### src/rtl/polyphase_pkg.sv
// Shared constants, coefficient table and FSM state type for the 2x half-band interpolator.
// Sample width default, branch-A taps (Q1.15, x2 interpolation gain) and accumulator sizing.
package polyphase_pkg;

   localparam int SAMPLE_WIDTH_DEF = 16;
   localparam int N_DEF            = 31;
   localparam int PHASE_TAPS_DEF   = (N_DEF + 1) / 2;
   localparam int COEF_WIDTH       = 16;
   localparam int FRAC_BITS        = 15;

   typedef logic signed [COEF_WIDTH-1:0] coef_t;

   // Even-index prototype taps doubled; symmetric, sum = 32768.
   localparam coef_t CA [PHASE_TAPS_DEF] = '{
      -16'sd80,   16'sd180,  -16'sd400,   16'sd800,
      -16'sd1600, 16'sd3000, -16'sd6000,  16'sd20484,
       16'sd20484, -16'sd6000, 16'sd3000, -16'sd1600,
       16'sd800,  -16'sd400,  16'sd180,  -16'sd80
   };

   function automatic int acc_width(input int sample_w, input int taps);
      return 2 * sample_w + $clog2(taps);
   endfunction

   typedef enum logic [1:0] {
      IDLE  = 2'd0,
      MAC   = 2'd1,
      OUT_A = 2'd2,
      OUT_B = 2'd3
   } state_e;

endpackage

### src/rtl/hb_interp_mac.sv
// Single-multiplier accumulator for branch A with clear, enable, round-half-up and width reduction.
// Define HB_INTERP_SATURATE_EN to clamp the rounded result instead of wrapping it.
module hb_interp_mac
   import polyphase_pkg::*;
#(
   parameter int SAMPLE_WIDTH = SAMPLE_WIDTH_DEF,
   parameter int PHASE_TAPS   = PHASE_TAPS_DEF
) (
   input  logic                           clk,
   input  logic                           reset_n,
   input  logic                           i_clr,
   input  logic                           i_en,
   input  logic signed [SAMPLE_WIDTH-1:0] i_sample,
   input  coef_t                          i_coef,
   output logic signed [SAMPLE_WIDTH-1:0] o_result
);

   localparam int ACC_W  = acc_width(SAMPLE_WIDTH, PHASE_TAPS);
   localparam int PROD_W = SAMPLE_WIDTH + COEF_WIDTH;
   localparam int RND_W  = ACC_W - FRAC_BITS;
   localparam logic signed [ACC_W-1:0] RND_HALF = ACC_W'(1 << (FRAC_BITS - 1));

   logic signed [PROD_W-1:0] w_sample_x;
   logic signed [PROD_W-1:0] w_coef_x;
   logic signed [PROD_W-1:0] w_prod;
   logic signed [ACC_W-1:0]  r_acc;
   logic signed [ACC_W-1:0]  w_rnd_sum;
   logic signed [RND_W-1:0]  w_rnd;
   logic                     w_unused;

   assign w_sample_x = {{(PROD_W-SAMPLE_WIDTH){i_sample[SAMPLE_WIDTH-1]}}, i_sample};
   assign w_coef_x   = {{(PROD_W-COEF_WIDTH){i_coef[COEF_WIDTH-1]}}, i_coef};
   assign w_prod     = w_sample_x * w_coef_x;

   always_ff @(posedge clk or negedge reset_n) begin
      if (!reset_n) begin
         r_acc <= '0;
      end else if (i_clr) begin
         r_acc <= '0;
      end else if (i_en) begin
         r_acc <= r_acc + {{(ACC_W-PROD_W){w_prod[PROD_W-1]}}, w_prod};
      end
   end

   // Dropping the low FRAC_BITS of the biased sum is the arithmetic shift.
   assign w_rnd_sum = r_acc + RND_HALF;
   assign w_rnd     = w_rnd_sum[ACC_W-1:FRAC_BITS];

`ifdef HB_INTERP_SATURATE_EN
   logic w_in_range;
   assign w_in_range = (&w_rnd[RND_W-1:SAMPLE_WIDTH-1]) | ~(|w_rnd[RND_W-1:SAMPLE_WIDTH-1]);
   always_comb begin
      o_result = w_rnd[SAMPLE_WIDTH-1:0];
      if (!w_in_range) begin
         o_result = w_rnd[RND_W-1] ? {1'b1, {(SAMPLE_WIDTH-1){1'b0}}}
                                   : {1'b0, {(SAMPLE_WIDTH-1){1'b1}}};
      end
   end
   assign w_unused = ^w_rnd_sum[FRAC_BITS-1:0];
`else
   assign o_result = w_rnd[SAMPLE_WIDTH-1:0];
   assign w_unused = ^{w_rnd_sum[FRAC_BITS-1:0], w_rnd[RND_W-1:SAMPLE_WIDTH]};
`endif

endmodule

### src/rtl/polyphase_halfband_interp.sv
// Polyphase half-band 2x interpolator: branch A via serial MAC, branch B a pure delay tap.
// Build option HB_INTERP_SATURATE_EN selects clamping of the branch-A result (see hb_interp_mac).
//
// state | meaning
// IDLE  | waiting for an input sample, ready_in high
// MAC   | one branch-A tap per cycle, PHASE_TAPS cycles
// OUT_A | presenting y[2n] (branch A), waits for ready_out
// OUT_B | presenting y[2n+1] (branch B), waits for ready_out
module polyphase_halfband_interp
   import polyphase_pkg::*;
#(
   parameter int SAMPLE_WIDTH = SAMPLE_WIDTH_DEF,
   parameter int N            = N_DEF
) (
   input  logic                           clk,
   input  logic                           reset_n,
   input  logic                           valid_in,
   output logic                           ready_in,
   input  logic signed [SAMPLE_WIDTH-1:0] data_in,
   output logic                           valid_out,
   input  logic                           ready_out,
   output logic signed [SAMPLE_WIDTH-1:0] data_out
);

   localparam int PHASE_TAPS   = (N + 1) / 2;
   localparam int CENTER_DELAY = (N - 3) / 4;
   localparam int CNT_W        = $clog2(PHASE_TAPS);

   state_e                         r_state;
   state_e                         w_state_nxt;
   logic                           r_armed;
   logic [CNT_W-1:0]               r_cnt;
   logic signed [SAMPLE_WIDTH-1:0] r_dline [PHASE_TAPS];
   logic signed [SAMPLE_WIDTH-1:0] w_branch_a;
   logic                           w_accept;

   assign w_accept = valid_in & ready_in;

   // Holds ready_in low until the first edge after reset release.
   always_ff @(posedge clk or negedge reset_n) begin
      if (!reset_n) r_armed <= 1'b0;
      else          r_armed <= 1'b1;
   end

   always_ff @(posedge clk or negedge reset_n) begin
      if (!reset_n) r_state <= IDLE;
      else          r_state <= w_state_nxt;
   end

   always_comb begin
      w_state_nxt = r_state;
      ready_in    = 1'b0;
      valid_out   = 1'b0;
      data_out    = '0;
      case (r_state)
         IDLE: begin
            ready_in = r_armed;
            if (valid_in && r_armed) w_state_nxt = MAC;
         end
         MAC: begin
            if (r_cnt == '0) w_state_nxt = OUT_A;
         end
         OUT_A: begin
            valid_out = 1'b1;
            data_out  = w_branch_a;
            if (ready_out) w_state_nxt = OUT_B;
         end
         OUT_B: begin
            valid_out = 1'b1;
            data_out  = r_dline[CENTER_DELAY];
            if (ready_out) w_state_nxt = IDLE;
         end
         default: w_state_nxt = IDLE;
      endcase
   end

   // Tap index runs downward; summation order does not change the result.
   always_ff @(posedge clk or negedge reset_n) begin
      if (!reset_n) begin
         r_cnt <= '0;
      end else if (w_accept) begin
         r_cnt <= CNT_W'(PHASE_TAPS - 1);
      end else if (r_state == MAC && r_cnt != '0) begin
         r_cnt <= r_cnt - 1'b1;
      end
   end

   always_ff @(posedge clk or negedge reset_n) begin
      if (!reset_n) begin
         for (int i = 0; i < PHASE_TAPS; i++) r_dline[i] <= '0;
      end else if (w_accept) begin
         for (int i = PHASE_TAPS - 1; i > 0; i--) r_dline[i] <= r_dline[i-1];
         r_dline[0] <= data_in;
      end
   end

   hb_interp_mac #(
      .SAMPLE_WIDTH (SAMPLE_WIDTH),
      .PHASE_TAPS   (PHASE_TAPS)
   ) u_mac (
      .clk      (clk),
      .reset_n  (reset_n),
      .i_clr    (w_accept),
      .i_en     (r_state == MAC),
      .i_sample (r_dline[r_cnt]),
      .i_coef   (CA[r_cnt]),
      .o_result (w_branch_a)
   );

endmodule

### config.mk
export PLATFORM = ihp-sg13g2
export DESIGN_NAME = polyphase_halfband_interp
export DESIGN_NICKNAME = d
export VERILOG_FILES = /design/src/rtl/polyphase_pkg.sv /design/src/rtl/hb_interp_mac.sv /design/src/rtl/polyphase_halfband_interp.sv
export SDC_FILE = /design/constraint.sdc
export NUM_CORES = 1
export LEC_CHECK = 0
export ABC_CLOCK_PERIOD_IN_PS = 6200
export CAP_MARGIN = 30
export CORE_ASPECT_RATIO = 0.75
export CORE_MARGIN = 24
export CORE_UTILIZATION = 25
export CTS_CLUSTER_DIAMETER = 100
export DETAILED_ROUTE_END_ITERATION = 8
export DONT_BUFFER_PORTS = 1
export PLACE_DENSITY = 0.46
export SLEW_MARGIN = 20
export SYNTH_ARGS = -nofsm -noshare
export SYNTH_HDL_FRONTEND = slang
export SYNTH_SLANG_ARGS = --single-unit
### constraint.sdc
create_clock -name clk -period 6.2 [get_ports clk]
set_clock_uncertainty 0.15 [all_clocks]
set_input_delay 0.31 -clock clk [delete_from_list [all_inputs] [get_ports clk]]
set_output_delay 0.31 -clock clk [all_outputs]
set_load 0.03 [all_outputs]
### ihp-sg13g2_excerpts/config.mk
# Some lines of ihp-sg13g2/config.mk
# The design's config.mk overrides what is set with ?=.
export DONT_USE_CELLS += \
sg13g2_lgcp_1 \
sg13g2_sighold \
sg13g2_slgcp_1 \
sg13g2_dfrbp_2
export CORE_MARGIN ?= 17.5
export PLACE_DENSITY ?= 0.65
export MIN_ROUTING_LAYER    ?= Metal2
export MAX_ROUTING_LAYER    ?= Metal5
### ihp-sg13g2_excerpts/tech.lef
# Some lines of ihp-sg13g2/lef/sg13g2_tech.lef
LAYER Metal1
  TYPE ROUTING ;
  DIRECTION HORIZONTAL ;
  PITCH 0.42 ;
  WIDTH 0.16 ;
END Metal1
LAYER Metal2
  TYPE ROUTING ;
  DIRECTION VERTICAL ;
  PITCH 0.48 ;
  WIDTH 0.20 ;
END Metal2
LAYER Metal3
  TYPE ROUTING ;
  DIRECTION HORIZONTAL ;
  PITCH 0.42 ;
  WIDTH 0.20 ;
END Metal3
LAYER Metal4
  TYPE ROUTING ;
  DIRECTION VERTICAL ;
  PITCH 0.48 ;
  WIDTH 0.20 ;
END Metal4
LAYER Metal5
  TYPE ROUTING ;
  DIRECTION HORIZONTAL ;
  PITCH 0.42 ;
  WIDTH 0.20 ;
END Metal5
# Some lines of ihp-sg13g2/lef/sg13g2_stdcell.lef
SITE CoreSite
  CLASS CORE ;
  SIZE 0.48 BY 3.78 ;
END CoreSite
### ihp-sg13g2_excerpts/setRC.tcl
# Some lines of ihp-sg13g2/setRC.tcl
# kohm/um and pF/um, for estimates until the routed wires are extracted.
set_layer_rc -layer Metal2 -resistance 2.53519E-03 -capacitance 1.69121E-04
set_layer_rc -layer Metal3 -resistance 1.54329E-03 -capacitance 1.82832E-04
set_layer_rc -layer Metal4 -resistance 6.31424E-04 -capacitance 1.66454E-04
set_layer_rc -layer Metal5 -resistance 6.84051E-04 -capacitance 8.57431E-05
set_wire_rc -signal -resistance 2.07259E-03 -capacitance 1.73072E-04
set_wire_rc -clock -resistance 2.48603E-03 -capacitance 1.44812E-04
### ihp-sg13g2_excerpts/cells.lib
/* An excerpt, not the whole library; the values are those that the flow read. Cells: for some kinds
   of gate, the type with the most instances after synthesis of run 1. Some cells of the worst setup
   path after synthesis of run 1 are included. Delay tables are given for some arcs of that path,
   cut to the rows and columns near its slews and loads. Of an arc's conditions, only those that set
   its delay on the path are kept. The other tables are samples, cut to their first index points.
   Everything else is left out. */
/* ihp-sg13g2/lib/sg13g2_stdcell_typ_1p20V_25C.lib */
library (sg13g2_stdcell_typ_1p20V_25C) {
  delay_model : table_lookup;
  capacitive_load_unit (1,pf);
  leakage_power_unit : "1pW";
  time_unit : "1ns";
  voltage_unit : "1V";
  input_threshold_pct_fall : 50;
  input_threshold_pct_rise : 50;
  nom_temperature : 25;
  nom_voltage : 1.2;
  output_threshold_pct_fall : 50;
  output_threshold_pct_rise : 50;
  slew_lower_threshold_pct_fall : 20;
  slew_lower_threshold_pct_rise : 20;
  slew_upper_threshold_pct_fall : 80;
  slew_upper_threshold_pct_rise : 80;
  operating_conditions (sg13g2_stdcell_typ_1p20V_25C) {
    process : 1;
    temperature : 25;
    voltage : 1.2;
  }
  power_lut_template (POWER_7x7ds1) {
    variable_1 : input_transition_time;
    variable_2 : total_output_net_capacitance;
  }
  lu_table_template (TIMING_DELAY_7x7ds1) {
    variable_1 : input_net_transition;
    variable_2 : total_output_net_capacitance;
  }
  cell (sg13g2_a22oi_1) {
    area : 10.8486;
    pin (Y) {
      direction : "output";
      function : "!((A1*A2)+(B1*B2))";
      max_capacitance : 0.3;
      timing () {
        related_pin : "B1";
        timing_sense : negative_unate;
        timing_type : combinational;
        when : "(A1 * !A2)";
        cell_rise (TIMING_DELAY_7x7ds1) {
          index_1 ("0.0186, 0.0966");
          index_2 ("0.001, 0.0234");
          values ( \
            "0.0570122, 0.189285", \
            "0.0875936, 0.225227" \
          );
        }
      }
    }
    pin (A1) {
      direction : "input";
      capacitance : 0.00310361;
    }
    pin (A2) {
      direction : "input";
      capacitance : 0.00309569;
    }
    pin (B1) {
      direction : "input";
      capacitance : 0.00303787;
    }
    pin (B2) {
      direction : "input";
      capacitance : 0.00301539;
    }
  }
  cell (sg13g2_buf_2) {
    area : 9.072;
    pin (X) {
      direction : "output";
      function : "A";
      max_capacitance : 0.6;
      timing () {
        related_pin : "A";
        timing_sense : positive_unate;
        timing_type : combinational;
        cell_fall (TIMING_DELAY_7x7ds1) {
          index_1 ("0.0186, 0.0966");
          index_2 ("0.001, 0.0468");
          values ( \
            "0.0610477, 0.122568", \
            "0.0973287, 0.160149" \
          );
        }
      }
    }
    pin (A) {
      direction : "input";
      capacitance : 0.00261926;
    }
  }
  cell (sg13g2_mux2_1) {
    area : 18.144;
    cell_leakage_power : 246.339;
    pin (X) {
      direction : "output";
      function : "(!S*A0)+(S*A1)";
      max_capacitance : 0.3;
      internal_power () {
        related_pin : "S";
        rise_power (POWER_7x7ds1) {
          index_1 ("0.0186, 0.0966");
          index_2 ("0.001, 0.0234, 0.039");
          values ( \
            "0.00907677, 0.00945737, 0.00948487", \
            "0.00898543, 0.00934673, 0.00940513" \
          );
        }
      }
    }
    pin (A0) {
      direction : "input";
      capacitance : 0.00278055;
    }
    pin (A1) {
      direction : "input";
      capacitance : 0.00288461;
    }
    pin (S) {
      direction : "input";
      capacitance : 0.00505031;
    }
  }
  cell (sg13g2_mux4_1) {
    area : 38.1024;
    pin (X) {
      direction : "output";
      function : "(A0*(!S0*!S1))+(A1*(S0*!S1))+(A2*(!S0*S1))+(A3*(S0*S1))";
      max_capacitance : 0.3;
      timing () {
        related_pin : "A2";
        timing_sense : positive_unate;
        timing_type : combinational;
        cell_fall (TIMING_DELAY_7x7ds1) {
          index_1 ("0.0186, 0.0966, 0.174");
          index_2 ("0.001, 0.0234");
          values ( \
            "0.169884, 0.250933", \
            "0.201829, 0.282889", \
            "0.227137, 0.308401" \
          );
        }
      }
    }
    pin (A0) {
      direction : "input";
      capacitance : 0.0027824;
    }
    pin (A1) {
      direction : "input";
      capacitance : 0.00275974;
    }
    pin (A2) {
      direction : "input";
      capacitance : 0.00278105;
    }
    pin (A3) {
      direction : "input";
      capacitance : 0.00284281;
    }
    pin (S0) {
      direction : "input";
      capacitance : 0.00824878;
    }
    pin (S1) {
      direction : "input";
      capacitance : 0.00501805;
    }
  }
  cell (sg13g2_nand2_1) {
    area : 7.2576;
    cell_leakage_power : 81.2456;
    pin (Y) {
      direction : "output";
      function : "!(A*B)";
      max_capacitance : 0.3;
    }
    pin (A) {
      direction : "input";
      capacitance : 0.00288593;
    }
    pin (B) {
      direction : "input";
      capacitance : 0.00297812;
    }
  }
  cell (sg13g2_nand3_1) {
    area : 9.072;
    pin (Y) {
      direction : "output";
      function : "!(A*B*C)";
      max_capacitance : 0.3;
      timing () {
        related_pin : "C";
        timing_sense : negative_unate;
        timing_type : combinational;
        cell_fall (TIMING_DELAY_7x7ds1) {
          index_1 ("0.0186, 0.0966");
          index_2 ("0.001, 0.0234");
          values ( \
            "0.0571511, 0.192513", \
            "0.0828929, 0.223763" \
          );
        }
      }
    }
    pin (A) {
      direction : "input";
      capacitance : 0.00287977;
    }
    pin (B) {
      direction : "input";
      capacitance : 0.00300949;
    }
    pin (C) {
      direction : "input";
      capacitance : 0.00297917;
    }
  }
  cell (sg13g2_nor2_1) {
    area : 7.2576;
    cell_leakage_power : 82.9235;
    pin (Y) {
      direction : "output";
      function : "!(A+B)";
      max_capacitance : 0.3;
    }
    pin (A) {
      direction : "input";
      capacitance : 0.00304068;
    }
    pin (B) {
      direction : "input";
      capacitance : 0.00291906;
    }
  }
  cell (sg13g2_or3_2) {
    area : 14.5152;
    pin (X) {
      direction : "output";
      function : "(A+B+C)";
      max_capacitance : 0.6;
      timing () {
        related_pin : "B";
        timing_sense : positive_unate;
        timing_type : combinational;
        cell_fall (TIMING_DELAY_7x7ds1) {
          index_1 ("0.0186, 0.0966");
          index_2 ("0.001, 0.0468, 0.078");
          values ( \
            "0.162252, 0.253196, 0.29382", \
            "0.19095, 0.282222, 0.323342" \
          );
        }
      }
    }
    pin (A) {
      direction : "input";
      capacitance : 0.00258569;
    }
    pin (B) {
      direction : "input";
      capacitance : 0.00252154;
    }
    pin (C) {
      direction : "input";
      capacitance : 0.00239671;
    }
  }
  cell (sg13g2_xnor2_1) {
    area : 14.5152;
    cell_leakage_power : 194.767;
    pin (Y) {
      direction : "output";
      function : "!(A^B)";
      max_capacitance : 0.3;
      internal_power () {
        related_pin : "B";
        rise_power (POWER_7x7ds1) {
          index_1 ("0.0186, 0.0966, 0.174");
          index_2 ("0.001, 0.0234");
          values ( \
            "0.00795466, 0.0079216", \
            "0.00761747, 0.00777512", \
            "0.00762305, 0.00778906" \
          );
        }
      }
    }
    pin (A) {
      direction : "input";
      capacitance : 0.00562179;
    }
    pin (B) {
      direction : "input";
      capacitance : 0.00508831;
    }
  }
}
* Word level (Yosys, flattened, before mapping)
Memories as Yosys holds them, arrays and structs flattened.
Cells that the tools add are included.
** Storage, ports and cells
- Register bits :: 299
- Memory bits (read-only) :: 256
- Bits of input ports :: 20
- Output and inout port bits :: 18
- Word-level logic and storage cells :: 61
- Memories :: 1
** Memories
- (no name shown) :: words 16, bits a word 16, read ports 1, clocked after memory_dff 0, write ports 0, RTL line polyphase_halfband_interp.sv:106 : .i_coef (CA[r_cnt]),
** Operators by class
- $add $sub $neg :: 3
- Multipliers :: 1
- Order comparisons :: 1
- Equal/unequal tests :: 7
- Multiplexer cells :: 17
- Bitwise operators :: 2
- Reduce and logical (&&, ||, !) cells :: 9
** Operators by type and width (count)
- 36-bit two-way mux :: 2
- 16-bit binary-select mux with 4-bit select :: 1
- 16-bit two-way mux :: 4
- 36-bit adder :: 1
- 16-bit by 16-bit multiplier with 32-bit output :: 1
- 16-bit case mux with 2 select lines :: 1
- 31-bit by 16-bit adder with 31-bit output (second input constant) :: 1
- 2-bit two-way mux :: 4
- 4-bit two-way mux :: 2
- 2-bit != test (second input constant) :: 4
- 2-bit case mux with 4 select lines :: 1
- 5-bit >= comparator (second input constant) :: 1
- 4-bit NOT with 5-bit output :: 1
- 2-bit equality test (second input constant) :: 2
- 4-bit zero test :: 1
- 4-bit AND reduction :: 1
- 2-bit nonzero test :: 2
- 4-bit nonzero test :: 1
- 4-bit by 1-bit subtractor with 4-bit output (second input constant) :: 1
- 2-bit by 1-bit equality test with 1-bit output (second input constant) :: 1
- 1-bit logical AND :: 2
- 2-bit zero test :: 1
- 1-bit two-way mux :: 2
- 2-bit OR reduction :: 1
- 1-bit bitwise AND :: 1

* Depth between registers and ports, before layout
Gate-level depths: netlist of run 1.
- Word-level depth :: 8
- Depth in mapped cells :: 48
- Gate-level depth less buffers :: 34

* Cells and area by module
A second synthesis of run 1 with hierarchy kept.
** Unflattened totals
- Cell total of the unflattened synthesis :: 3636
- Area, all modules :: 53203.7 um2
** Modules (own cells, without submodules)
- hb_interp_mac :: times used 1, cells each 2840, area an instance 30369.0 um2, seq. area each 1518.7 um2
- polyphase_halfband_interp :: times used 1, cells each 796, area an instance 22834.7 um2, seq. area each 12884.1 um2

* Worst setup path after synthesis of run 1
OpenSTA, ideal clock, no wires.
- Path type :: register to register
- Start :: register r_cnt[2]
- End :: register u_mac.r_acc[30]
- Library setup time :: 119 ps
- Arrival time :: 5218 ps
- Data required time :: 5931 ps
- Slack :: 712 ps
- Stages on the path, launching flop included :: 45
- Buffers on the path :: 10
- Period minus slack after synthesis :: 5488 ps
- Cell sequence :: dfrbpq_1 > buf_16 > buf_16 > buf_8 > mux2_1 > mux4_1 > and2_1 > buf_2 > o21ai_1 > xnor2_1 > xor2_1 > xnor2_1 > xnor2_1 > xnor2_1 > buf_1 > nand2b_1 > buf_1 > nand3_1 > [... 9 more ...] > a221oi_1 > o21ai_1 > nor2b_2 > or2_1 > xor2_1 > a221oi_1 > a22oi_1 > a221oi_1 > or2_1 > o21ai_1 > buf_4 > a21o_2 > nand3_1 > a21oi_2 > a221oi_1 > or3_2 > a21o_1 > nand3_1
** Between the ends
- Word-level cells in the longest chain between the ends :: 8
- Elaborated cells between the ends (all ways) :: 11
- Classes of those cells :: add/sub (1); mul (1); mux (7); bitwise (1); memory (1)
** RTL lines
- start: declaration :: RTL line polyphase_halfband_interp.sv:32 : logic [CNT_W-1:0] r_cnt;
- start signal: assignment :: RTL line polyphase_halfband_interp.sv:82 : r_cnt <= CNT_W'(PHASE_TAPS - 1);
- start signal: assignment :: RTL line polyphase_halfband_interp.sv:84 : r_cnt <= r_cnt - 1'b1;
- 4-bit NOT with 5-bit output (not written as such) * :: RTL line polyphase_halfband_interp.sv:105, polyphase_halfband_interp.sv:106
- memory 16 x 16 bit or 16-bit binary-select mux with 4-bit select (tied branches)
- 16-bit two-way mux (on tied branches) (2 in a row) :: RTL line polyphase_halfband_interp.sv:106, polyphase_halfband_interp.sv:105
- 16-bit by 16-bit multiplier with 32-bit output * :: RTL line hb_interp_mac.sv:33 : assign w_prod = w_sample_x * w_coef_x;
- 36-bit adder * :: RTL line hb_interp_mac.sv:41 : r_acc <= r_acc + {{(ACC_W-PROD_W){w_prod[PROD_W-1]}}, w_prod};
- 36-bit two-way mux * :: RTL line hb_interp_mac.sv:40 : end else if (i_en) begin
- 36-bit two-way mux * :: RTL line hb_interp_mac.sv:38 : end else if (i_clr) begin
- end signal: assignment :: RTL line hb_interp_mac.sv:41
- end: declaration :: RTL line hb_interp_mac.sv:26 : logic signed [ACC_W-1:0] r_acc;
Every way passes the cells marked *; elsewhere a longest branch is shown, timed or not. The select of a mux whose other input is x is not followed.
A chain may end at the register's enable or synchronous reset.

* Final worst setup path of run 1
Ends and elaborated chain as after synthesis.

* Use of the excerpt's cells after synthesis of run 1
** Cells by type
- mux2_1 :: count 356, area 6459.3 um2
- nand2_1 :: count 314, area 2278.9 um2
- nor2_1 :: count 301, area 2184.5 um2
- xnor2_1 :: count 294, area 4267.5 um2
- nand3_1 :: count 120, area 1088.6 um2
- a22oi_1 :: count 74, area 802.8 um2
- buf_2 :: count 72, area 653.2 um2
- mux4_1 :: count 12, area 457.2 um2
- or3_2 :: count 1, area 14.5 um2
- types not in the excerpt (33) :: count 1939, area 31224.0 um2
- total :: count 3483, area 49430.5 um2

* Worst setup path after synthesis of run 1, arc by arc
OpenSTA, ideal clock, no wires.
** Launch
- Path type :: register to register
- Clock arrival at the launching flip-flop :: 0.0000 ns
** Arc by arc
- dfrbpq_1 :: arc CLK->Q, edge in and out rise->rise, input transition 0.0000 ns, fanout 1, output load 0.0173 pF, arc delay 0.1948 ns
- buf_16 :: arc A->X, edge in and out rise->rise, input transition 0.0798 ns, fanout 5, output load 0.0572 pF, arc delay 0.0968 ns
- buf_16 :: arc A->X, edge in and out rise->rise, input transition 0.0307 ns, fanout 10, output load 0.0724 pF, arc delay 0.0760 ns
- buf_8 :: arc A->X, edge in and out rise->rise, input transition 0.0323 ns, fanout 10, output load 0.0593 pF, arc delay 0.0854 ns
- mux2_1 :: arc S->X, edge in and out rise->fall, input transition 0.0431 ns, fanout 2, output load 0.0058 pF, arc delay 0.1632 ns
- mux4_1 :: arc A2->X, edge in and out fall->fall, input transition 0.0434 ns, fanout 2, output load 0.0053 pF, arc delay 0.1958 ns
- and2_1 :: arc B->X, edge in and out fall->fall, input transition 0.0457 ns, fanout 1, output load 0.0026 pF, arc delay 0.0779 ns
- buf_2 :: arc A->X, edge in and out fall->fall, input transition 0.0206 ns, fanout 6, output load 0.0183 pF, arc delay 0.0852 ns
- o21ai_1 :: arc A2->Y, edge in and out fall->rise, input transition 0.0408 ns, fanout 3, output load 0.0119 pF, arc delay 0.1448 ns
- xnor2_1 :: arc A->Y, edge in and out rise->rise, input transition 0.1538 ns, fanout 2, output load 0.0109 pF, arc delay 0.1586 ns
- xor2_1 :: arc A->X, edge in and out rise->rise, input transition 0.1293 ns, fanout 1, output load 0.0051 pF, arc delay 0.1436 ns
- xnor2_1 :: arc B->Y, edge in and out rise->rise, input transition 0.0783 ns, fanout 3, output load 0.0112 pF, arc delay 0.1324 ns
- [... 21 more ...]
- a22oi_1 :: arc B1->Y, edge in and out fall->rise, input transition 0.0715 ns, fanout 3, output load 0.0092 pF, arc delay 0.1275 ns
- a221oi_1 :: arc A2->Y, edge in and out rise->fall, input transition 0.1212 ns, fanout 2, output load 0.0050 pF, arc delay 0.1153 ns
- or2_1 :: arc A->X, edge in and out fall->fall, input transition 0.0938 ns, fanout 2, output load 0.0063 pF, arc delay 0.1366 ns
- o21ai_1 :: arc A1->Y, edge in and out fall->rise, input transition 0.0388 ns, fanout 1, output load 0.0039 pF, arc delay 0.0944 ns
- buf_4 :: arc A->X, edge in and out rise->rise, input transition 0.0772 ns, fanout 4, output load 0.0118 pF, arc delay 0.1111 ns
- a21o_2 :: arc A1->X, edge in and out rise->rise, input transition 0.0318 ns, fanout 3, output load 0.0093 pF, arc delay 0.1067 ns
- nand3_1 :: arc C->Y, edge in and out rise->fall, input transition 0.0374 ns, fanout 1, output load 0.0060 pF, arc delay 0.0938 ns
- a21oi_2 :: arc A2->Y, edge in and out fall->rise, input transition 0.0806 ns, fanout 4, output load 0.0142 pF, arc delay 0.1132 ns
- a221oi_1 :: arc A2->Y, edge in and out rise->fall, input transition 0.0900 ns, fanout 2, output load 0.0058 pF, arc delay 0.1077 ns
- or3_2 :: arc B->X, edge in and out fall->fall, input transition 0.0898 ns, fanout 2, output load 0.0057 pF, arc delay 0.1978 ns
- a21o_1 :: arc A2->X, edge in and out fall->fall, input transition 0.0452 ns, fanout 1, output load 0.0028 pF, arc delay 0.1165 ns
- nand3_1 :: arc A->Y, edge in and out fall->rise, input transition 0.0273 ns, fanout 1, output load 0.0014 pF, arc delay 0.0295 ns
** End of the path
- Arrival time :: 5.2182 ns
- Data required time :: 5.9305 ns
- Slack :: 0.7123 ns

==> results of run 1 <==
worst max-delay path, delay by kind of cell, from the launching register on:
| kind | cells | cell delay [ns] |
|---|---|---|
| flip-flops | 1 | 0.20 |
| buffers and inverters | 12 | 1.32 |
| AO/OA/AOI/OAI | 17 | 2.34 |
| multiplexers | 2 | 0.30 |
| AND/OR/NAND/NOR | 15 | 1.80 |
layout by cell type (no fill, tap or decap), types with 4 or more instances in the layout:
master / instances
sg13g2_or2_1: 61
sg13g2_a21oi_1: 200
sg13g2_a221oi_1: 81
sg13g2_dlygate4sd3_1: 21
sg13g2_a21o_1: 65
sg13g2_o21ai_1: 271
sg13g2_nand2_2: 4
sg13g2_mux2_1: 354
sg13g2_nand3_1: 120
sg13g2_or3_1: 21
sg13g2_xor2_1: 89
sg13g2_nor2b_1: 46
sg13g2_dfrbpq_1: 288
sg13g2_nand2_1: 311
sg13g2_buf_16: 50
sg13g2_xnor2_1: 294
sg13g2_or4_1: 15
sg13g2_buf_1: 854
sg13g2_nand4_1: 50
sg13g2_and3_1: 12
sg13g2_nor3_2: 10
sg13g2_mux4_1: 12
sg13g2_nor4_2: 14
sg13g2_a22oi_1: 74
sg13g2_nor4_1: 21
sg13g2_inv_1: 65
sg13g2_nand2b_1: 99
sg13g2_buf_4: 37
sg13g2_nor2_1: 297
sg13g2_buf_8: 62
sg13g2_and4_1: 16
sg13g2_buf_2: 135
sg13g2_nor3_1: 89
sg13g2_nor2_2: 11
sg13g2_dfrbpq_2: 4
sg13g2_nand3b_1: 18
sg13g2_a21oi_2: 14
sg13g2_and2_1: 56
path summary, 6_finish.rpt:
check	cells past startpoint	to	from
setup / recovery	46	u_mac.r_acc[30]	r_cnt[2]
hold / removal	4	r_state[0]	valid_in
setup reg to reg	46	u_mac.r_acc[30]	r_cnt[2]
hold reg to reg	2	u_mac.r_acc[21]	u_mac.r_acc[21]
max in group asynchronous	6	r_dline[0]	reset_n
min in group asynchronous	1	u_mac.r_acc[29]	reset_n
per-layer routing:
layer / global-route usage, % / vias up
Metal3: 13.9 / 359
Metal5: 0.196 / -
Metal1: - / 13800
Metal2: 13.3 / 12100
Metal4: 0.0775 / 24
sequential cells by signal (all words and copies together) (netlist names):
name / cells
r_dline: 256
r_cnt: 4
u_mac.r_acc: 29
r_state: 2
r_armed: 1
synth_stat cells (6+ instances only):
| cell | number | area share (%) |
|---|---|---|
| sg13g2_a22oi_1 | 74 | 1.6 |
| sg13g2_and3_1 | 13 | 0.33 |
| sg13g2_buf_4 | 27 | 0.79 |
| sg13g2_nand2b_1 | 102 | 1.9 |
| sg13g2_xnor2_1 | 294 | 8.6 |
| sg13g2_nand3_1 | 120 | 2.2 |
| sg13g2_nor4_1 | 29 | 0.64 |
| sg13g2_or2_1 | 62 | 1.1 |
| sg13g2_a221oi_1 | 81 | 2.4 |
| sg13g2_buf_1 | 251 | 3.7 |
| sg13g2_a21o_1 | 65 | 1.7 |
| sg13g2_a21oi_2 | 8 | 0.23 |
| sg13g2_nor4_2 | 6 | 0.26 |
| sg13g2_xor2_1 | 89 | 2.6 |
| sg13g2_nor2_2 | 7 | 0.15 |
| sg13g2_o21ai_1 | 271 | 5.0 |
| sg13g2_mux4_1 | 12 | 0.92 |
| sg13g2_or3_1 | 21 | 0.54 |
| sg13g2_mux2_1 | 356 | 13 |
| sg13g2_nor2_1 | 301 | 4.4 |
| sg13g2_or4_1 | 15 | 0.44 |
| sg13g2_and4_1 | 17 | 0.50 |
| sg13g2_inv_1 | 65 | 0.72 |
| sg13g2_buf_8 | 25 | 1.2 |
| sg13g2_nand2_1 | 314 | 4.6 |
| sg13g2_dfrbpq_1 | 292 | 29 |
| sg13g2_nor2b_1 | 46 | 0.84 |
| sg13g2_buf_2 | 72 | 1.3 |
| sg13g2_a21oi_1 | 206 | 3.8 |
| sg13g2_nand4_1 | 50 | 1.1 |
| sg13g2_and2_1 | 57 | 1.0 |
| sg13g2_nand3b_1 | 18 | 0.46 |
| sg13g2_buf_16 | 9 | 0.83 |
| sg13g2_nor3_1 | 97 | 1.8 |
layout make-up:
class | count | area [µm²] | area share, %
multi-input combinational | 2738 | 31100 | 53.8
sequential | 292 | 14300 | 24.7
timing repair buffer | 1108 | 9760 | 16.9
clock buffer | 51 | 2270 | 3.92
inverter | 68 | 386 | 0.668
clock inverter | 2 | 18.1 | 0.0314
tie | 1 | 7.26 | 0.0125
stage by stage:
| step | instance area (µm²) | utilization (%) | instances | hold WS [ns] | setup WS (ns) |
|---|---|---|---|---|---|
| CTS | 56800 | 29.0 | 4167 | 0.00227 | 0.000425 |
| detailed placement | 54100 | 27.6 | 4089 | 0.126 | -0.162 |
| finish | 57900 | 29.5 | 4260 | 0.116 | -0.0424 |
| floorplan | 49400 | - | 3483 | 0.111 | 0.712 |
| global route | 57900 | 29.5 | 4260 | 0.0498 | -0.480 |
| global placement | 54100 | 27.6 | 4088 | 0.124 | -0.172 |
logic make-up (layout without fill, tap and decap cells):
logic type	Yosys count	after routing	share of synthesized area (%)
simple gates	1281	1281	22.5
xor+xnor	383	383	11.2
compound gates	706	706	14.7
buf+inv	452	1229	8.60
other cells	1	1	0.0147
flops	292	292	28.9
mux	368	368	14.0
what timing repair did:
| action | 4_1_cts | 5_1_grt |
|---|---|---|
| gates cloned | 0 | 0 |
| endpoints found under the setup margin | 3 | 7 |
| hold buffers | 20 | 1 |
| endpoints found under the hold margin | 22 | 15 |
| pin swaps | 14 | 94 |
| setup buffers | 5 | 46 |
| resized for setup | 15 | 69 |
==> metrics.txt, run 1 <==
# TYPE chip_impl_metric gauge
chip_impl_metric{name="worst_slew_pin_slew",unit="ns"} 0.707
chip_impl_metric{name="metal3_length",unit="µm"} 72800
chip_impl_metric{name="buffer_ports.inserted",unit=""} 0
chip_impl_metric{name="synthesis.area_per_instance",unit="µm²"} 14.2
chip_impl_metric{name="design.core.area",unit="mm²"} 0.196
chip_impl_metric{name="number_of_max_fanout_violations_in_the_final_report",unit=""} 1
chip_impl_metric{name="number_of_global_route_vias_before_repair",unit=""} 27500
chip_impl_metric{name="timing.critical_path.required",unit="ns"} 6.22
chip_impl_metric{name="timing.max_cap.violations",unit=""} 0
chip_impl_metric{name="fmax",unit="MHz"} 160
chip_impl_info{name="critical_path.startpoint_type",value="flip-flop"} 1
chip_impl_metric{name="die-area",unit="mm²"} 0.243
chip_impl_metric{name="syn_nets",unit=""} 3503
chip_impl_metric{name="final_antenna_net_count",unit=""} 0
chip_impl_metric{name="num-nets-final",unit=""} 4276
chip_impl_metric{name="floorplan.die.width",unit="µm"} 561
chip_impl_metric{name="netlist-cell-type-count",unit=""} 42
chip_impl_info{name="path_common_cell",value="sg13g2_a221oi_1"} 1
chip_impl_metric{name="setup.reg_to_reg.worst_slack",unit="ns"} -0.04
chip_impl_metric{name="antenna_violations_before_repair",unit=""} 0
chip_impl_metric{name="post_synthesis_cell_area",unit="mm²"} 0.0494
chip_impl_info{name="worst_setup_path_end_kind",value="flip-flop"} 1
chip_impl_metric{name="timing.critical_path.fanout_max",unit=""} 7
chip_impl_info{name="violations",value="max-fanout violations, negative setup slack"} 1
chip_impl_metric{name="place_hpwl",unit="µm"} 108000
chip_impl_metric{name="routed_wirelength",unit="µm"} 134000
chip_impl_metric{name="htree_levels",unit=""} 3
chip_impl_metric{name="fin_setup_tns",unit="ns"} -0.0424
chip_impl_metric{name="tapCellCount",unit=""} 0
chip_impl_metric{name="timing.max_slew.rel_slack",unit="%"} 71.8
chip_impl_metric{name="grt_use_total",unit="%"} 6.90
chip_impl_metric{name="setup-violations-final",unit=""} 1
chip_impl_info{name="run_status",value="finished with violations"} 1
chip_impl_metric{name="period_needed",unit="ns"} 6.24
chip_impl_metric{name="detailroute.via_count",unit=""} 26300
chip_impl_metric{name="drt-initial-drc-count",unit=""} 1296
chip_impl_metric{name="clock_tree.buffer_depth",unit=""} 3
chip_impl_info{name="cts_root_buf",value="sg13g2_buf_16"} 1
chip_impl_metric{name="cts-buffers-inserted",unit=""} 47
chip_impl_metric{name="floorplan.initialDensity",unit="%"} 25.2
chip_impl_metric{name="globalRoute.totalOverflow",unit=""} 0
chip_impl_info{name="synth_ff_type",value="sg13g2_dfrbpq_1"} 1
chip_impl_metric{name="minimum_setup_slack_in_the_final_design",unit="ns"} -0.0424
chip_impl_info{name="critical_path_class",value="flip-flop to flip-flop"} 1
chip_impl_metric{name="wire_per_inst",unit="µm"} 31.6
chip_impl_metric{name="synth_cells",unit=""} 3483
chip_impl_metric{name="post_route_fraction_of_the_period_consumed_by_the_critical_path",unit="%"} 101
chip_impl_metric{name="diodes",unit=""} 0
chip_impl_metric{name="layout-drive-gt1-share",unit="%"} 8.43
chip_impl_info{name="dr.max_layer_used",value="Metal5"} 1
chip_impl_metric{name="postSynthRegisterBits",unit=""} 292
chip_impl_metric{name="num-fill-cells",unit=""} 13300
chip_impl_metric{name="routed_via_density",unit=""} 6.17
chip_impl_metric{name="yosysSeqAreaShare",unit="%"} 28.9
chip_impl_metric{name="io_pins",unit=""} 38
chip_impl_metric{name="worst_setup_hold_path_clk_slew",unit="ns"} 0.03
chip_impl_metric{name="clk-insertion-delay-late",unit="ns"} 0.31
chip_impl_metric{name="syn_to_layout_area_delta",unit="%"} 17.0
chip_impl_info{name="tritoncts",value="built"} 1
chip_impl_metric{name="critical-path-max-stage-delay",unit="ns"} 0.20
chip_impl_info{name="worst_hold_path_type",value="primary input to flip-flop"} 1
chip_impl_info{name="grt_setup_unrepaired",value="yes"} 1
chip_impl_metric{name="metal4WireLength",unit="µm"} 2220
chip_impl_metric{name="synthesis.yosys.warnings",unit=""} 1
chip_impl_metric{name="clock_sinks",unit=""} 292
chip_impl_metric{name="final_hold_violation_count",unit=""} 0
chip_impl_metric{name="timing_max_transition_violations_final",unit=""} 0
chip_impl_metric{name="worst-endpoint-arrival",unit="ns"} 6.26
chip_impl_metric{name="die-height",unit="µm"} 433
chip_impl_metric{name="rows",unit=""} 101
chip_impl_metric{name="drc",unit=""} 0
chip_impl_metric{name="wirelength_metal2",unit="µm"} 58400
chip_impl_metric{name="wire_length_of_the_first_global_routing_pass",unit="µm"} 197000
chip_impl_metric{name="place.gp.congestion",unit=""} 0.501
chip_impl_metric{name="drt-pass1-iter-count",unit=""} 5
chip_impl_info{name="critical_path.slowest_cell",value="sg13g2_dfrbpq_2"} 1
chip_impl_metric{name="grt_start_max_net_pins",unit=""} 264
Power of run 1 is left out: the tool's default activity adds up to more than one toggle a clock period on the data nets, which glitch-free logic cannot reach.
==> inputs of run 2 (changes only) <==
Settings changed: CORE_UTILIZATION 25 to 50, PLACE_DENSITY 0.46 to 0.74.
==> metrics.txt, run 2 (synthesis results as in run 1) <==
# TYPE chip_impl_metric gauge
chip_impl_metric{name="post_route_fraction_of_the_period_consumed_by_the_critical_path",unit="%"} 98.6
chip_impl_metric{name="die-area",unit="mm²"} 0.132
chip_impl_metric{name="number_of_max_fanout_violations_in_the_final_report",unit=""} 0
chip_impl_metric{name="stdcell_count",unit=""} 3932
chip_impl_metric{name="buffer_ports.inserted",unit=""} 0
chip_impl_metric{name="globalRoute.totalOverflow",unit=""} 0
chip_impl_metric{name="design.core.area",unit="mm²"} 0.0974
chip_impl_metric{name="fmax",unit="MHz"} 164
chip_impl_info{name="cts_root_buf",value="sg13g2_buf_16"} 1
chip_impl_metric{name="post-place-cells",unit=""} 3631
chip_impl_metric{name="routed_wirelength",unit="µm"} 119000
chip_impl_metric{name="setup-violations-final",unit=""} 0
chip_impl_info{name="mostFrequentLayoutCell",value="sg13g2_buf_1"} 1
chip_impl_metric{name="die-height",unit="µm"} 320
chip_impl_metric{name="io_pins",unit=""} 38
chip_impl_metric{name="grt_use_total",unit="%"} 10.9
chip_impl_metric{name="htree_levels",unit=""} 3
chip_impl_metric{name="routed_via_density",unit=""} 6.82
chip_impl_metric{name="metal3_length",unit="µm"} 58200
chip_impl_metric{name="final_area",unit="mm²"} 0.0548
chip_impl_metric{name="timing.critical_path.required",unit="ns"} 6.20
chip_impl_info{name="timing.rr.start",value="r_cnt[2]"} 1
chip_impl_metric{name="largest_register_ffs",unit=""} 256
chip_impl_metric{name="detailroute.via_count",unit=""} 26800
chip_impl_info{name="mostFrequentLayoutCells",value="sg13g2_buf_1, sg13g2_mux2_1, sg13g2_nand2_1, sg13g2_nor2_1, sg13g2_xnor2_1"} 1
chip_impl_info{name="critical_path_class",value="flip-flop to flip-flop"} 1
chip_impl_metric{name="timing.critical_path.fanout_max",unit=""} 8
chip_impl_metric{name="drt-pass1-iter-count",unit=""} 5
chip_impl_metric{name="floorplan.die.width",unit="µm"} 411
chip_impl_info{name="grt_setup_unrepaired",value="yes"} 1
chip_impl_info{name="biggest_register",value="r_dline"} 1
chip_impl_metric{name="critical-path-max-stage-delay",unit="ns"} 0.36
chip_impl_metric{name="timing.max_cap.violations",unit=""} 0
chip_impl_metric{name="setup.reg_to_reg.worst_slack",unit="ns"} 0.09
chip_impl_metric{name="worst_setup_hold_path_clk_slew",unit="ns"} 0.03
chip_impl_info{name="hold_path.startpoint",value="ready_out"} 1
chip_impl_metric{name="clock_sinks",unit=""} 292
chip_impl_metric{name="metal4WireLength",unit="µm"} 6670
chip_impl_info{name="run_status",value="complete, no violations"} 1
chip_impl_metric{name="tapCellCount",unit=""} 0
chip_impl_metric{name="layout-drive-gt1-share",unit="%"} 8.01
chip_impl_metric{name="num-nets-final",unit=""} 3948
chip_impl_metric{name="grt_start_max_net_pins",unit=""} 293
chip_impl_metric{name="cts-buffers-inserted",unit=""} 46
chip_impl_metric{name="final_antenna_net_count",unit=""} 0
chip_impl_metric{name="drt-initial-drc-count",unit=""} 1922
chip_impl_metric{name="worst-endpoint-arrival",unit="ns"} 6.12
chip_impl_metric{name="number_of_global_route_vias_before_repair",unit=""} 25300
chip_impl_info{name="cp-startpoint",value="r_cnt[2]"} 1
chip_impl_metric{name="place_hpwl",unit="µm"} 89400
chip_impl_metric{name="timing.max_slew.rel_slack",unit="%"} 66.4
chip_impl_metric{name="wirelength_metal2",unit="µm"} 53100
chip_impl_metric{name="rows",unit=""} 71
chip_impl_info{name="critical_path.slowest_cell",value="sg13g2_o21ai_1"} 1
chip_impl_metric{name="wire_length_of_the_first_global_routing_pass",unit="µm"} 173000
chip_impl_info{name="tritoncts",value="built"} 1
chip_impl_metric{name="final_hold_violation_count",unit=""} 0
chip_impl_metric{name="antenna_violations_before_repair",unit=""} 0
chip_impl_info{name="worst_setup_path_end_kind",value="flip-flop"} 1
chip_impl_metric{name="period_needed",unit="ns"} 6.11
chip_impl_metric{name="drc",unit=""} 0
chip_impl_metric{name="timing_max_transition_violations_final",unit=""} 0
chip_impl_metric{name="clock_tree.buffer_depth",unit=""} 3
chip_impl_metric{name="postPlaceCellArea",unit="mm²"} 0.0498
chip_impl_info{name="critical_path.startpoint_type",value="flip-flop"} 1
chip_impl_info{name="worst_hold_path_type",value="primary input to flip-flop"} 1
chip_impl_info{name="dr.max_layer_used",value="Metal5"} 1
chip_impl_info{name="reg_top3",value="r_dline x256, u_mac.r_acc x29, r_cnt x4"} 1
chip_impl_metric{name="clk-insertion-delay-late",unit="ns"} 0.29
chip_impl_metric{name="diodes",unit=""} 0
chip_impl_metric{name="floorplan.initialDensity",unit="%"} 50.8
chip_impl_metric{name="syn_to_layout_area_delta",unit="%"} 10.8
chip_impl_metric{name="worst_slew_pin_slew",unit="ns"} 0.843
chip_impl_metric{name="place.gp.congestion",unit=""} 0.548
chip_impl_metric{name="wire_per_inst",unit="µm"} 30.4
-- run 2: cell count changes in the layout (fill, tap and decap cells not counted), sizes merged --
cell,change
buf,-324
dlygate4sd3,-5
inv,+1
-- run 2: final cells by class --
| cell class | instances | area (µm²) |
|---|---|---|
| Clock buffer | 49 | 2220 |
| Sequential cell | 292 | 14300 |
| Timing Repair Buffer | 781 | 6600 |
| Clock inverter | 3 | 18.1 |
| Fill cell | 5275 | 42600 |
| Tie cell | 1 | 7.26 |
| Inverter | 68 | 386 |
| Multi-Input combinational cell | 2738 | 31200 |
-- run 2: final timing paths --
check | end | depth (start not counted)
setup / recovery | u_mac.r_acc[30] | 41
hold / removal | r_state[1] | 2
setup reg to reg | u_mac.r_acc[30] | 41
hold reg to reg | u_mac.r_acc[21] | 2
max in group asynchronous | r_dline[111] | 5
min in group asynchronous | u_mac.r_acc[25] | 2
-- run 2: critical path: cells and delay by family (launching register included) --
kind                   cells  cell delay (ns)
XOR/XNOR                   2             0.37
AND/OR/NAND/NOR           11             1.27
buffers and inverters     10             1.23
flip-flops                 1             0.22
AO/OA/AOI/OAI             18             2.73
-- run 2: metrics by stage --
stage / setup slack (ns) / hold slack (ns) / util (%) / TNS (ns)
4_1_cts: 0.00346 / 0.0485 / 53.7 / 0
3_5_place_dp: -0.0222 / 0.130 / 51.1 / -0.0222
3_3_place_gp: 0.0591 / 0.121 / 51.1 / 0
6_report: 0.0854 / 0.119 / 56.3 / 0
5_1_grt: -0.265 / 0.0511 / 56.3 / -1.18
2_1_floorplan: 0.712 / 0.111 / - / 0
-- run 2: layer usage --
metal	GRT usage, %	vias up
Metal1	-	13100
Metal2	23.5	12400
Metal3	19.6	1241
Metal4	0.255	107
Metal5	0.335	-
-- run 2: timing repair --
action / 4_1_cts / 5_1_grt
cloned: 0 / 0
hold buffers: 16 / 0
setup buffers: 6 / 177
pin swaps: 3 / 170
resized for setup: 1 / 175
hold endpoints to repair: 16 / 0
setup endpoints to repair: 1 / 7
Power of run 2 is left out for the same reason.
